`src/rtl/fetch_queue.sv`:
```
// rtl/fetch_queue.sv - instruction prefetch FIFO owning the fetch PC, with redirect, stall and interrupt entry
module fetch_queue #(
    parameter int          DATA_W     = 32,
    parameter int          DEPTH      = 4,
    parameter logic [31:0] RESET_PC   = 32'h8000_0000,
    parameter logic [31:0] IRQ_VECTOR = 32'h8000_0004
) (
    input  logic              clk,
    input  logic              reset,
    output logic [DATA_W-1:0] imem_addr,
    input  logic [DATA_W-1:0] imem_data,
    output logic              id_valid,
    output logic [DATA_W-1:0] id_inst,
    output logic [DATA_W-1:0] id_pc,
    input  logic              id_ready,
    input  logic              redirect,
    input  logic [DATA_W-1:0] redirect_pc,
    input  logic              irq,
    output logic              irq_ack,
    output logic [DATA_W-1:0] epc
);

    localparam int PTR_W = (DEPTH > 1) ? $clog2(DEPTH) : 1;
    localparam int CNT_W = $clog2(DEPTH + 1);
    localparam logic [CNT_W-1:0] FULL = CNT_W'(DEPTH);

    logic [DATA_W-1:0] r_fpc;
    logic [DATA_W-1:0] r_epc;
    logic              r_irq_ack;
    logic [CNT_W-1:0]  r_count;
    logic [PTR_W-1:0]  r_rd_ptr;
    logic [PTR_W-1:0]  r_wr_ptr;
    logic [DATA_W-1:0] r_mem_pc   [DEPTH];
    logic [DATA_W-1:0] r_mem_inst [DEPTH];

    logic [DATA_W-1:0] w_ret_pc;
    logic [DATA_W-1:0] w_pc_inc;
    logic              w_irq_take;
    logic              w_flush;
    logic              w_pop;
    logic              w_push;

    assign imem_addr = r_fpc;
    assign id_valid  = (r_count != '0);
    assign id_pc     = r_mem_pc[r_rd_ptr];
    assign id_inst   = r_mem_inst[r_rd_ptr];
    assign irq_ack   = r_irq_ack;
    assign epc       = r_epc;

    // Per-cycle decisions: redirect beats interrupt beats normal push/pop
    always_comb begin
        w_ret_pc   = id_valid ? id_pc : r_fpc;
        // The kernel flag in the top bit is preserved; the carry stops below it
        w_pc_inc   = {r_fpc[DATA_W-1], r_fpc[DATA_W-2:0] + (DATA_W-1)'(4)};
        w_irq_take = irq && !redirect && !w_ret_pc[DATA_W-1];
        w_flush    = redirect || w_irq_take;
        w_pop      = id_valid && id_ready && !w_flush;
        w_push     = !w_flush && ((r_count != FULL) || w_pop);
    end

    // Fetch PC, queue bookkeeping and interrupt state
    always_ff @(posedge clk) begin
        if (!reset) begin
            r_fpc     <= RESET_PC[DATA_W-1:0];
            r_count   <= '0;
            r_rd_ptr  <= '0;
            r_wr_ptr  <= '0;
            r_irq_ack <= 1'b0;
            r_epc     <= '0;
        end else begin
            r_irq_ack <= w_irq_take;
            if (redirect) begin
                r_fpc    <= redirect_pc;
                r_count  <= '0;
                r_rd_ptr <= '0;
                r_wr_ptr <= '0;
            end else if (w_irq_take) begin
                r_fpc    <= IRQ_VECTOR[DATA_W-1:0];
                r_epc    <= w_ret_pc;
                r_count  <= '0;
                r_rd_ptr <= '0;
                r_wr_ptr <= '0;
            end else begin
                if (w_push) begin
                    r_wr_ptr <= r_wr_ptr + PTR_W'(1);
                    r_fpc    <= w_pc_inc;
                end
                if (w_pop) begin
                    r_rd_ptr <= r_rd_ptr + PTR_W'(1);
                end
                case ({w_push, w_pop})
                    2'b10:   r_count <= r_count + CNT_W'(1);
                    2'b01:   r_count <= r_count - CNT_W'(1);
                    default: r_count <= r_count;
                endcase
            end
        end
    end

    // Entry storage; contents are only meaningful below the count, so no reset
    always_ff @(posedge clk) begin
        if (reset && w_push) begin
            r_mem_pc[r_wr_ptr]   <= r_fpc;
            r_mem_inst[r_wr_ptr] <= imem_data;
        end
    end

endmodule
```
`config.mk`:
```
export PLATFORM = ihp-sg13g2
export DESIGN_NAME = fetch_queue
export DESIGN_NICKNAME = d
export VERILOG_FILES = /design/src/rtl/fetch_queue.sv
export SDC_FILE = /design/constraint.sdc
export NUM_CORES = 1
export LEC_CHECK = 0
export BUFFER_PORTS_ARGS = -buffer_cell sg13g2_buf_2
export CORE_ASPECT_RATIO = 0.9
export CORE_UTILIZATION = 40
export CTS_CLUSTER_SIZE = 8
export DETAILED_ROUTE_END_ITERATION = 10
export GPL_ROUTABILITY_DRIVEN = 1
export PLACE_DENSITY = 0.59
export SLEW_MARGIN = 20
export SYNTH_ARGS = -nofsm -noshare
export SYNTH_HDL_FRONTEND = slang
export SYNTH_SLANG_ARGS = --single-unit
```
`constraint.sdc`:
```
create_clock -name clk -period 4.03 [get_ports clk]
set_input_delay 0.403 -clock clk [delete_from_list [all_inputs] [get_ports clk]]
set_output_delay 0.403 -clock clk [all_outputs]
set_load 0.05 [all_outputs]
```
==> flow_summary.toml, run 1 <==
[clocking]
cts_root_buf = "buf_16"
cts_hold_buf = 0
post-cts-setup-buffers = 0
worst_skew_pair.late_latency_ns = 0.27
cts_buffers = 51
tritoncts = "built"
cts_sinks = 330
htree_num_levels = 3
clk_pin_slew_ns = 0.02
clockBufferDepth = 3
cts_resized = 0

[critical_path]
slowest_stage = "buf_1"
cp_max_fo = 8
crit_required_ns = 3.63
critPathBufInv = 5
cp_top_family = "buffers and inverters"
start_kind = "flip-flop"
slowest_delay_ns = 0.40
critPathArrivalTime_ns = 2.45
path_class = "reg2out"
crit_path_end_kind = "output pin"
critPathMostFrequentCell = "buf_1"
crit_chain = "buf_1 > buf_1 > buf_1 > buf_1 > mux4_1 > buf_2"

[yosys]
yosys_warnings = 1
synth_cell_types = 36
ys_ff_latch = 330
synth_cells = 1149
synth_comb_area_leader = "multiplexers"
syn-cell-area_mm2 = 0.02852
synth_area_leader_cell = "dfrbpq_1"
synthMuxAreaShare = 0.2637
synth_compound_area_frac = 0.03942
synth_xor_area_frac = 0.003563
synth_commonest_cells = "dfrbpq_1 (330), mux2_1 (280), nor3_1 (74)"
synthSimpleGateAreaFrac = 0.07005
synth_area_per_cell_um2 = 24.82
ys.flop_type = "dfrbpq_1"
yosysMostFrequentCell = "dfrbpq_1"
synth_area_leaders = "dfrbpq_1 (57%), mux2_1 (18%), mux4_1 (8.6%)"
synth_seq_area_share = 0.5669
synthDominantCellAreaShare = 0.5669

[floorplanning]
die_w_um = 316.5
die_h_um = 288.3
rows = 66
tap_cells = 0
die-area_mm2 = 0.09123
core_area_mm2 = 0.07005
start_util = 0.4071
ioPinCount = 199

[route]
dr.pass1.iters = 4
wl_metal2_um = 30010
viasPerCell = 5.850
dr_wl_metal3_um = 25830
ant_nets = 0
routed_wl_um = 56760
first_iter_violations = 445
wl_metal4_um = 917
post-route-drc-count = 0
dr_total_vias = 10200
maxUsedRoutingLayer = "Metal4"
wire_per_inst_um = 32.57

[timing]
fin_crit_ns = 2.854
slew_viol_final = 0
hold_viol = 0
rsz0062_at_grt = "no"
fin_tns_setup_ns = 0
max_freq_ghz = 0.3504
drv_fanout = 0
final.period_utilization = 0.7082
relSlewSlack = 0.6789
setup_viol = 0
worst_pin_slew_ns = 0.8051
skew_ns = 0.008214
holdWs_ns = 0.3115

[grt]
grt_max_degree = 9
grt_pass1_vias = 11060
gr-total-overflow = 0
grt_first_pass_wirelength_um = 84610
antenna_found_initial = 0
grt_use_total = 0.07988

[placement]
dp_hpwl_um = 43730
io_buffer_count = 198
routabilityCongestion = 0.5029

[power]
ir_worst_vdd_mv = 5.930
p_per_area_mw_per_mm2 = 265.8
p_leak_nw = 2440

[layout]
final_nets = 1807
drive_gt1_frac = 0.1520
layout-area-overhead-vs-synth_pct = 21.73
antennaDiodeCount = 0

[min_path]
hp-class = "reg2reg"

[flow_run]
max-cap-violations = 0

[outcome]
outcome = "complete, no violations"
[state kept, by name, indices dropped and copies added, names as in the netlist, named ones only]
register / count
r_mem_pc: 128
epc: 32
imem_addr: 32
irq_ack: 1
r_count: 3
r_rd_ptr: 2
r_mem_inst: 128
r_wr_ptr: 2
[report_power, final]
part           internal (mW)  total (mW)  switching, mW
Clock                   2.09        3.10           1.01
Sequential              4.98        5.12          0.146
Combinational          0.446        1.00          0.557
[cells in the final DEF (no fill, tap or decap), types with 3 or more instances in the layout]
cell	n
dfrbpq_1	330
tiehi	330
mux2_1	280
buf_2	198
buf_1	125
nor3_1	74
mux4_1	64
buf_16	58
nor2_1	42
nand2_1	41
o21ai_1	40
a21oi_1	38
a22oi_1	22
inv_1	14
and2_1	12
nand3_1	11
nand4_1	10
nor2b_1	7
nand2b_1	6
a21o_1	6
a221oi_1	6
xnor2_1	5
or4_1	4
nor3_2	3
and3_1	3
[path summary, 6_finish.rpt]
| check | from | endpoint | slack [ns] | cells after the start |
|---|---|---|---|---|
| setup / recovery | flip-flop | id_inst[17] | 1.18 | 6 |
| hold / removal | imem_addr[21] | imem_addr[21] | 0.31 | 2 |
| setup reg to reg | flip-flop | r_mem_inst[3][14] | 1.55 | 8 |
| hold reg to reg | imem_addr[21] | imem_addr[21] | 0.31 | 2 |
[logic make-up (layout without fill, tap and decap cells)]
family | Yosys count | in the layout
compound gates | 113 | 113
simple gates | 224 | 224
other cells | 1 | 330
buf+inv | 130 | 395
xor+xnor | 7 | 7
mux | 344 | 344
flops | 330 | 330
[per-stage QoR]
stage	utilization	cells	total power, mW	setup WS [ns]	instance area, um2
finish	0.4955	1743	9.227	1.176	34710
global route	0.4955	1743	9.492	0.9855	34710
CTS	0.4955	1743	9.279	1.075	34710
detailed placement	0.4580	1685	6.167	1.380	32080
global placement	0.4580	1685	6.156	1.433	32080
floorplan	-	1478	5.879	2.323	30900
[layer usage]
metal,vias up,GRT usage
Metal3,116,0.1346
Metal5,-,0
Metal1,5362,-
Metal2,4719,0.1878
Metal4,0,0.001052
[worst register-to-register path: cells and delay by family, from the launching register on]
family / cells / stage delay [ns]
AO/OA/AOI/OAI: 1 / 0.13
flip-flops: 1 / 0.31
multiplexers: 2 / 0.44
AND/OR/NAND/NOR: 3 / 0.88
buffers and inverters: 2 / 0.61
[layout make-up]
class	instances	area [um2]
fill	3805	35340
sequential	330	16170
multi-input combinational	688	10740
timing repair buffer	323	2703
clock buffer	58	2631
tie	330	2395
inverter	14	76.20
Note: power is estimated with default switching activity, not from simulation.
==> inputs of run 2 (changes only) <==
PLACE_DENSITY = 0.61   (was 0.59)
clock period = 2.5 ns   (was 4.03 ns; I/O delays follow)
==> run 2 against run 1 <==
Effect of this change: register-to-register slack worse by 1.1 ns; critical path depth is 1 lower; sequential power is 61% higher; utilization is 0.17 points higher; via count is 0.69% higher; largest cell class unchanged; highest routed layer unchanged.
==> flow_summary.toml, run 2 (synthesized netlist as in run 1, its figures left out) <==
[critical_path]
slowest_stage = "buf_1"
rrSetupSlack_ns = 0.45
crit_chain = "buf_1 > buf_1 > buf_1 > mux4_1 > buf_2"
critPathMostFrequentCell = "buf_1"
path_class = "reg2out"
start_kind = "flip-flop"
cp_top_family = "buffers and inverters"
slowest_delay_ns = 0.33
critPathBufInv = 4
crit_required_ns = 2.25
crit_path_end_kind = "output pin"
cp_max_fo = 6
critPathArrivalTime_ns = 1.97

[route]
dr.pass1.iters = 4
dr_wl_metal3_um = 26680
wire_per_inst_um = 32.89
routed_wl_um = 57660
wl_metal2_um = 29620
ant_nets = 0
first_iter_violations = 511
post-route-drc-count = 0
viasPerCell = 5.857
wl_metal4_um = 1369
dr_total_vias = 10270

[grt]
grt_use_total = 0.08145
grt_max_degree = 9
gr-total-overflow = 0
antenna_found_initial = 0
grt_pass1_vias = 11220
grt_first_pass_wirelength_um = 85910

[placement]
routabilityCongestion = 0.5065
dp_hpwl_um = 44260
io_buffer_count = 198
dpl-instance-area_mm2 = 0.03221
dp_cells = 1695

[power]
total_power_mw = 14.90
switching_share = 0.1866
p_int_mw = 12.12
p_per_area_mw_per_mm2 = 427.6
pwr-share-seq = 0.554
p_leak_nw = 2433
clockPowerShare = 0.336
ir_worst_vdd_mv = 6.956
comb_power_share = 0.109
switchingPower_mw = 2.780

[layout]
mostFrequentLayoutCells = "dfrbpq_1 (330), tiehi (330), mux2_1 (280), buf_2 (209), buf_1 (120)"
regArea_mm2 = 0.01617
fin_cells = 1753
top_regs = "r_mem_inst (128), r_mem_pc (128)"
multi_input_area_mm2 = 0.01074
layout-area-overhead-vs-synth_pct = 22.16
antennaDiodeCount = 0
n_fill_cell = 3817
final_nets = 1817
stdcell_area_mm2 = 0.03484
drive_gt1_frac = 0.1597

[timing]
fin_crit_ns = 2.216
hold_viol = 0
fin_tns_setup_ns = 0
skew_ns = 0.007816
slew_viol_final = 0
holdWs_ns = 0.1799
final.period_utilization = 0.8862
worst_pin_slew_ns = 0.4462
rsz0062_at_grt = "no"
relSlewSlack = 0.8221
max_freq_ghz = 0.4513
setup_viol = 0
drv_fanout = 0

[floorplanning]
tap_cells = 0
start_util = 0.4071
ioPinCount = 199
die_w_um = 316.5
core_area_mm2 = 0.07005
rows = 66
die-area_mm2 = 0.09123
die_h_um = 288.3

[clocking]
post-cts-setup-buffers = 0
cts_buffers = 51
worst_skew_pair.late_latency_ns = 0.28
clockBufferDepth = 3
cts_hold_buf = 0
cts_sinks = 330
htree_num_levels = 3
cts_root_buf = "buf_16"
clk_pin_slew_ns = 0.02
tritoncts = "built"
cts_resized = 0

[flow_run]
max-cap-violations = 0

[outcome]
outcome = "complete, no violations"

[min_path]
hp-class = "in2reg"
run 2: changes by cell type in the layout (fill, tap and decap cells not counted):
cell | previous run | this run
buf_1 | 125 | 120
buf_4 | 0 | 4
buf_2 | 198 | 209
run 2: metrics by stage:
stage | utilization | worst slack (ns)
2_1_floorplan | - | 0.8719
3_3_place_gp | 0.4597 | 0.5008
3_5_place_dp | 0.4597 | 0.4194
4_1_cts | 0.4973 | 0.2089
5_1_grt | 0.4973 | 0.1205
6_report | 0.4973 | 0.2844
run 2: final timing paths:
path,startpoint,endpoint,cells after the start
setup / recovery,flip-flop,id_pc[8],5
hold / removal,redirect_pc[5],imem_addr[5],3
setup reg to reg,flip-flop,epc[30],8
hold reg to reg,epc[31],epc[31],2
run 2: cell type report:
| type | instances | share of cell area |
|---|---|---|
| timing repair buffer | 333 | 0.08109 |
| inverter | 14 | 0.002187 |
| clock buffer | 58 | 0.07552 |
| sequential | 330 | 0.4641 |
| tie | 330 | 0.06875 |
| multi-input combinational | 688 | 0.3084 |
run 2: worst register-to-register path: stages (launching register included):
cell and delay (ns):
dfrbpq_1 0.31, mux4_1 0.31, nand2_2 0.06, nand2_1 0.22, nor2_1 0.43, buf_2 0.26, buf_2 0.16, nor2_1 0.05
nor3_1 0.11
run 2: power by group through the flow:
stage               Sequential [mW]  Clock [mW]  Combinational, mW
finish                         8.26        5.01               1.63
global route                   8.31        5.27               1.75
floorplan                      8.30           0               1.18
detailed placement             8.32           0               1.63
CTS                            8.27        5.07               1.64
global placement               8.31           0               1.61
run 2: metal layers:
| layer | vias up | global-route usage | share of wire |
|---|---|---|---|
| Metal1 | 5382 | - | - |
| Metal2 | 4717 | 0.1904 | 0.51 |
| Metal3 | 168 | 0.1366 | 0.46 |
| Metal4 | 0 | 0.002926 | 0.024 |
| Metal5 | - | 0 | 0 |
==> inputs of run 3 (changes only) <==
PLACE_DENSITY = not set   (was 0.61)
==> run 3 against run 2 <==
Effect of this change: first-iteration DRC count is 14% lower; flip-flop and latch count stayed put; clock-buffer cell count stayed put; register-to-register slack hardly changed; sequential share of layout area hardly changed; highest routed layer is now Metal5.
==> flow_summary.toml, run 3 (synthesized netlist as in run 1, its figures left out) <==
[grt]
grt_max_degree = 9
gr-total-overflow = 0
antenna_found_initial = 0
grt_use_total = 0.07933
grt_first_pass_wirelength_um = 84360
grt_pass1_vias = 11160

[timing]
relSlewSlack = 0.6960
fin_tns_setup_ns = 0
fin_crit_ns = 2.172
hold_viol = 0
drv_fanout = 0
final.period_utilization = 0.8687
slew_viol_final = 0
rsz0062_at_grt = "no"
max_freq_ghz = 0.4605
skew_ns = 0.007633
worst_pin_slew_ns = 0.7623
setup_viol = 0

[clocking]
clk_pin_slew_ns = 0.03
post-cts-setup-buffers = 0
cts_root_buf = "buf_16"
cts_resized = 0
tritoncts = "built"
htree_num_levels = 3
cts_hold_buf = 0
worst_skew_pair.late_latency_ns = 0.27
cts_sinks = 330
cts_buffers = 51
clockBufferDepth = 3

[critical_path]
critPathArrivalTime_ns = 1.92
critPathBufInv = 5
start_kind = "flip-flop"
crit_path_end_kind = "output pin"
slowest_stage = "buf_1"
path_class = "reg2out"
slowest_delay_ns = 0.30
critPathMostFrequentCell = "buf_1"
cp_max_fo = 8
crit_chain = "buf_1 > buf_2 > buf_1 > buf_1 > mux4_1 > buf_2"
crit_required_ns = 2.25
cp_top_family = "buffers and inverters"

[layout]
layout-area-overhead-vs-synth_pct = 22.09
n_fill_cell = 3810
fin_cells = 1753
antennaDiodeCount = 0
mostFrequentLayoutCells = "dfrbpq_1 (330), tiehi (330), mux2_1 (280), buf_2 (205), buf_1 (127)"
drive_gt1_frac = 0.1557
final_nets = 1817
top_regs = "r_mem_inst (128), r_mem_pc (128)"

[floorplanning]
core_area_mm2 = 0.07005
die-area_mm2 = 0.09123
ioPinCount = 199
start_util = 0.4071
rows = 66
tap_cells = 0
die_w_um = 316.5
die_h_um = 288.3

[route]
post-route-drc-count = 0
ant_nets = 0
wire_per_inst_um = 32.25
viasPerCell = 5.915
dr.pass1.iters = 5
routed_wl_um = 56540
first_iter_violations = 437
dr_total_vias = 10370

[power]
p_leak_nw = 2432
p_per_area_mw_per_mm2 = 427.6
ir_worst_vdd_mv = 10.61

[placement]
routabilityCongestion = 0.4971
io_buffer_count = 198
dp_hpwl_um = 42990
dp_cells = 1695

[min_path]
hp-class = "in2reg"

[outcome]
outcome = "complete, no violations"

[flow_run]
max-cap-violations = 0
==> run 3: cell count changes in the layout (fill, tap and decap cells not counted) <==
| cell | delta |
|---|---|
| buf_2 | -4 |
| buf_8 | +1 |
| buf_4 | -4 |
| buf_1 | +7 |
==> run 3: where the power goes <==
| part | total, mW | switching, mW | internal [mW] |
|---|---|---|---|
| clock network | 5.01 | 1.64 | 3.37 |
| logic | 1.62 | 0.896 | 0.722 |
| registers | 8.26 | 0.234 | 8.02 |
| total | 14.9 | 2.77 | 12.1 |
==> run 3: area by class of cell <==
type	instances	area (um2)	share of cell area
clock buffers	58	2631	0.07556
inverters	14	76.20	0.002189
multi-input cells	688	10740	0.3086
flip-flops and latches	330	16170	0.4643
tie cells	330	2395	0.06879
repair buffers	333	2805	0.08057
==> run 3: worst paths after layout <==
path	startpoint	end	slack (ns)	cells after the start
setup / recovery	flip-flop	id_pc[20]	0.33	6
hold / removal	redirect_pc[5]	imem_addr[5]	0.16	3
setup reg to reg	flip-flop	epc[14]	0.46	8
hold reg to reg	epc[31]	epc[31]	0.28	2
==> run 3: worst min-delay path, delay by kind of cell <==
| family | cells | cell delay [ns] |
|---|---|---|
| buffers and inverters | 1 | 0.06 |
| AO/OA/AOI/OAI | 1 | 0.05 |
| AND/OR/NAND/NOR | 1 | 0.03 |
==> run 3: metal layers <==
layer   share of wire  wire (um)  vias to the layer above  track usage
Metal1              -          -                     5388            -
Metal3           0.46      25950                      195       0.1344
Metal5        0.00037         21                        -            0
Metal4          0.026       1449                        5     0.002286
Metal2           0.52      29120                     4781       0.1844
==> run 3: per-stage QoR <==
stage	setup slack, ns	power, mW	instance area, um2	hold slack (ns)	utilization
floorplan	0.8719	9.477	30900	0.2987	-
global placement	0.4466	9.916	32180	0.2672	0.4594
detailed placement	0.4279	9.937	32180	0.2686	0.4594
CTS	0.1137	14.96	34810	0.1176	0.4970
global route	0.09263	15.31	34820	0.1327	0.4970
finish	0.3283	14.89	34820	0.1622	0.4970
